$ cat src/rtl/inst_load_rx.sv
// Program-load receiver: captures loader-streamed instruction words into local RAM,
// tracks program length and out-of-range writes, then serves a 1-cycle fetch port.
module inst_load_rx #(
  parameter int unsigned ADDR_W = 12,
  parameter int unsigned DATA_W = 16,
  parameter int unsigned DEPTH  = 256
) (
  input  logic              clk,
  input  logic              rst,
  input  logic              ap_start,
  input  logic [ADDR_W-1:0] user_inst_addr,
  input  logic [DATA_W-1:0] user_inst_write,
  input  logic              fetch_en,
  input  logic [ADDR_W-1:0] fetch_addr,
  output logic [DATA_W-1:0] fetch_inst,
  output logic              fetch_valid,
  output logic              load_busy,
  output logic              load_done,
  output logic [ADDR_W:0]   prog_len,
  output logic              addr_err
);

  localparam int unsigned IDX_W = (DEPTH > 1) ? $clog2(DEPTH) : 1;
  localparam logic [ADDR_W:0] DEPTH_W = (ADDR_W+1)'(DEPTH);

  typedef enum logic [1:0] {
    IDLE  = 2'd0,
    LOAD  = 2'd1,
    READY = 2'd2
  } state_t;

  state_t              state_q, state_d;
  logic [DATA_W-1:0]   fetch_inst_q, fetch_inst_d;
  logic                fetch_valid_q, fetch_valid_d;
  logic                load_busy_q, load_done_q;
  logic [ADDR_W:0]     prog_len_q, prog_len_d;
  logic                addr_err_q, addr_err_d;
  logic                wr_en;

  logic [DATA_W-1:0]   mem [DEPTH];

  logic [ADDR_W:0]     wr_addr_ext;
  logic [ADDR_W:0]     wr_addr_plus1;
  logic                wr_in_range;
  logic                fetch_in_range;

  assign wr_addr_ext    = {1'b0, user_inst_addr};
  assign wr_addr_plus1  = wr_addr_ext + {{ADDR_W{1'b0}}, 1'b1};
  assign wr_in_range    = wr_addr_ext < DEPTH_W;
  // prog_len never exceeds DEPTH, so this also guarantees a legal RAM index
  assign fetch_in_range = {1'b0, fetch_addr} < prog_len_q;

  always_comb begin
    state_d       = state_q;
    prog_len_d    = prog_len_q;
    addr_err_d    = addr_err_q;
    fetch_valid_d = 1'b0;
    fetch_inst_d  = fetch_inst_q;
    wr_en         = 1'b0;

    case (state_q)
      IDLE, READY: begin
        if (ap_start) begin
          state_d    = LOAD;
          wr_en      = wr_in_range;
          prog_len_d = wr_in_range ? wr_addr_plus1 : '0;
          addr_err_d = !wr_in_range;
        end else if (state_q == READY && fetch_en) begin
          fetch_valid_d = 1'b1;
          fetch_inst_d  = fetch_in_range ? mem[fetch_addr[IDX_W-1:0]] : '0;
        end
      end
      LOAD: begin
        if (ap_start) begin
          wr_en = wr_in_range;
          if (!wr_in_range) begin
            addr_err_d = 1'b1;
          end else if (wr_addr_plus1 > prog_len_q) begin
            prog_len_d = wr_addr_plus1;
          end
        end else begin
          state_d = READY;
        end
      end
      default: state_d = IDLE;
    endcase
  end

  always_ff @(posedge clk) begin
    if (rst) begin
      state_q       <= IDLE;
      fetch_inst_q  <= '0;
      fetch_valid_q <= 1'b0;
      load_busy_q   <= 1'b0;
      load_done_q   <= 1'b0;
      prog_len_q    <= '0;
      addr_err_q    <= 1'b0;
    end else begin
      state_q       <= state_d;
      fetch_inst_q  <= fetch_inst_d;
      fetch_valid_q <= fetch_valid_d;
      load_busy_q   <= (state_d == LOAD);
      load_done_q   <= (state_d == READY);
      prog_len_q    <= prog_len_d;
      addr_err_q    <= addr_err_d;
    end
  end

  always_ff @(posedge clk) begin
    if (!rst && wr_en) begin
      mem[user_inst_addr[IDX_W-1:0]] <= user_inst_write;
    end
  end

  assign fetch_inst  = fetch_inst_q;
  assign fetch_valid = fetch_valid_q;
  assign load_busy   = load_busy_q;
  assign load_done   = load_done_q;
  assign prog_len    = prog_len_q;
  assign addr_err    = addr_err_q;

endmodule

$ cat config.mk
export PLATFORM = asap7
export DESIGN_NAME = inst_load_rx
export DESIGN_NICKNAME = d
export VERILOG_FILES = /design/src/rtl/inst_load_rx.sv
export SDC_FILE = /design/constraint.sdc
export NUM_CORES = 2
export LEC_CHECK = 0
export ABC_AREA = 1
export BUFFER_PORTS_ARGS = -buffer_cell BUFx2_ASAP7_75t_R
export CAP_MARGIN = 20
export CORE_MARGIN = 1.2
export CORE_UTILIZATION = 45
export CORNER = BC
export DETAILED_ROUTE_END_ITERATION = 8
export SLEW_MARGIN = 0
export SYNTH_ARGS = -nofsm -noshare
export SYNTH_HDL_FRONTEND = slang
export SYNTH_SLANG_ARGS = --single-unit
export TNS_END_PERCENT = 100
$ cat constraint.sdc
# times in ps, capacitances in fF
create_clock -name clk -period 695 [get_ports clk]
set_input_delay 34.75 -clock clk [delete_from_list [all_inputs] [get_ports clk]]
set_output_delay 34.75 -clock clk [all_outputs]
set_load 2 [all_outputs]
==> qor.yml <==
final_layout:
  layout_common_cells: "AO21x1 (8170), NOR2x1 (4334), DFFHQNx1 (4129)"
  drive_gt1_share_pct: 9.04
  fin_nets: 20447
  stdcell_count: 21586
  syn2layout_area_growth_pct: 2.11
  postLayoutCellArea_mm2: 0.00282
  diodes: 0
  fill_cells: 29928
  utilization_pct: 46.2
  layout_commonest_cell: "AO21x1"
yosys:
  ys.warnings.count: 1
  synth_top_area_cell: "DFFHQNx1"
  ys_seq_area_share_pct: 43.6
  syn_area_per_cell_um2: 0.127
  yosys-top-cells-area: "DFFHQNx1 (44%), AO21x1 (26%), NOR2x1 (14%)"
  mappedNetlistArea_mm2: 0.00276
  synth_top_area_share_pct: 43.6
  synth-main-ff-cell: "DFFHQNx1"
  synth_nets: 21692
  synth-seq-cells: 4129
  syn_inst: 21648
  ys_async_sr_fraction_pct: 0
  synth.distinct_cells: 40
clock_tree:
  cts_tree: "done"
  insertion_delay_ps: 117
  clock_path_buffers: 4
  cts.clk_slew.worst_paths_ps: 18
  cts_buffers: 213
  cts_root_buf: "BUFx16f"
  clkSinkCount: 4129
  htree_num_levels: 4
detailed_routing:
  dr.first_iter.drc_count: 4166
  dr.pass1.iters: 5
  drt_wl_total_um: 73100
  vias: 188563
  avgRoutedWirePerCell_um: 3.38
  ant_nets: 0
  vias_per_cell: 8.74
  drc_errors: 0
power_and_ir_drop:
  switching_power_mw: 4.39
  p_comb_share_pct: 9.0
  pwr-share-seq_pct: 47.6
  power_density_mw_per_mm2: 6720
  switching_share_pct: 23.2
  leakagePower_nw: 1710
  p_int_mw: 14.5
  clkPwrFrac_pct: 43.4
  ir_drop_mv: 4.23
floorplanning:
  fp.dieW_um: 80.7
  rows: 289
  chipHeight_um: 80.7
  dieArea_mm2: 0.00651
  initial_core_util_pct: 45.2
  core_area_mm2: 0.00611
  boundaryPins: 77
worst_setup_path:
  slowest_stage: "NOR2x1"
  crit_family: "simple AND/OR/NAND/NOR gates"
  critical_path_class: "reg2reg"
  max_stage_delay_ps: 122
  worstPathCellList: "INVx2 -> AO21x1 -> NOR2x2 -> AND2x4 -> AND3x1 -> NAND2x2 -> NOR2x1 -> NOR2x1 -> AO21x1"
  crit_path_start_kind: "register"
  critPathBufInv: 1
  crit_arrival_ps: 573
  cp-end-kind: "register"
  cp_max_fo: 32
  required_ps: 799
grt:
  grt_pass1_vias: 157728
  grt_usage_pct: 12.8
  grt_start_max_net_pins: 140
  gr-total-overflow: 0
  grt_pass1_wl_um: 103000
run_status:
  failed_checks: "slew limit"
  status: "finished, violations left"
min_path:
  holdCritPathClass: "in2reg"
placed_design:
  routabilityCongestion: 0.584
  place_area_mm2: 0.00268
  placement.io_buffers: 76
  place_inst: 21000
  hpwl_um: 42900
timing:
  setup_viol: 0
  period_share_pct: 67.5
  fin_setup_tns_ps: 0
  fmax_ghz: 2.13
  rsz0062_at_grt: "false"
  slew_viol_final: 62
  finalHoldViolCount: 0
  slew_headroom_pct: -7.37
  tightest_slew_ps: 344
  fin_worst_skew_ps: 16.3
  fin_crit_ps: 469
  hold_slack_ps: 23.1
job:
  max_cap_violations: 0
[registers in the layout, summed over array words and instances, names as in the netlist]
register	cells
mem	4096
fetch_inst	16
prog_len	13
state_q	2
addr_err	1
fetch_valid	1
[cell usage after synthesis, types with 3 or more instances]
master / number
AND2x2: 520
AND3x1: 86
AND4x1: 3
AND4x2: 4
AO21x1: 8170
AOI21x1: 864
AOI22x1: 3
BUFx2: 2098
BUFx3: 54
BUFx4: 8
BUFx4f: 5
BUFx5: 5
BUFx6f: 8
DFFHQNx1: 4129
INVx1: 93
INVx2: 4
NAND2x1: 536
NAND2x2: 6
NAND3x1: 52
NOR2x1: 4334
NOR2x2: 61
NOR3x1: 7
OA211x2: 3
OA21x2: 111
OA22x2: 3
OAI21x1: 184
OAI22x1: 247
OR2x2: 19
OR5x1: 4
XOR2x2: 14
[per-stage QoR]
| step | worst slack (ps) | power, mW |
|---|---|---|
| after detailed placement | 225 | 11.0 |
| after CTS | 258 | 19.0 |
| after global placement | 230 | 11.0 |
| after global routing | 225 | 19.3 |
| after floorplan | 402 | 10.7 |
| final | 226 | 18.9 |
[power by group through the flow]
stage                     registers, mW  clock network, mW  logic, mW
after floorplan                    9.34                  0       1.36
after global placement             9.34                  0       1.65
after detailed placement           9.34                  0       1.65
after CTS                          9.02               8.26       1.68
after global routing               9.00               8.50       1.76
final                              9.01               8.22       1.71
[metal layers]
| metal | up-vias | routed length (um) | track usage (%) |
|---|---|---|---|
| M1 | 70375 | - | - |
| M5 | 6 | 1380 | 1.63 |
| M7 | - | 0 | 0 |
| M2 | 107377 | 30200 | 32.5 |
| M3 | 10124 | 34400 | 25.6 |
| M4 | 681 | 7060 | 2.69 |
| M6 | 0 | 4 | 0 |
[tightest hold or removal path, cell delays in order]
cell and delay (ps):
BUFx2 11, BUFx2 19, AND3x1 21, AND3x1 38, AO21x1 24
[cell families (layout without fill, tap and decap cells)]
logic type	after synthesis	in the layout	share of synthesized area, %
DFF	4129	4129	43.6
buffers and inverters	2276	1200	5.99
adders and majority gates	2	2	0.00951
and+or+nand+nor	5634	5634	18.2
xor gates and xnor gates	16	16	0.0935
AOI/OAI and AO/OA	9591	9591	32.1
[final cells by class]
class / instances / area [um2] / share of cell area (%)
inverters: 98 / 4.56 / 0.162
flip-flops and latches: 4129 / 1200 / 42.7
clock buffers: 340 / 114 / 4.06
multi-input cells: 15243 / 1390 / 49.3
well taps: 1014 / 29.6 / 1.05
clock inverters: 44 / 4.62 / 0.164
repair buffers: 718 / 70.4 / 2.50
[worst paths after layout]
check                                       start     endpoint  slack (ps)  cells past startpoint
worst max-delay path                   state_q[1]   mem[74][6]         226                      9
worst min-delay path            user_inst_addr[3]   mem[90][0]          23                      5
worst max register to register         state_q[1]   mem[74][6]         226                      9
worst min register to register        mem[254][8]  mem[254][8]          48                      2
[repair_timing]
| action | in CTS | in global routing |
|---|---|---|
| setup endpoints to repair | 0 | 0 |
| endpoints found under the hold margin | 1460 | 0 |
| hold buffers | 188 | 0 |
| setup buffers | 0 | 0 |
Note: power is estimated with default switching activity, not from simulation.
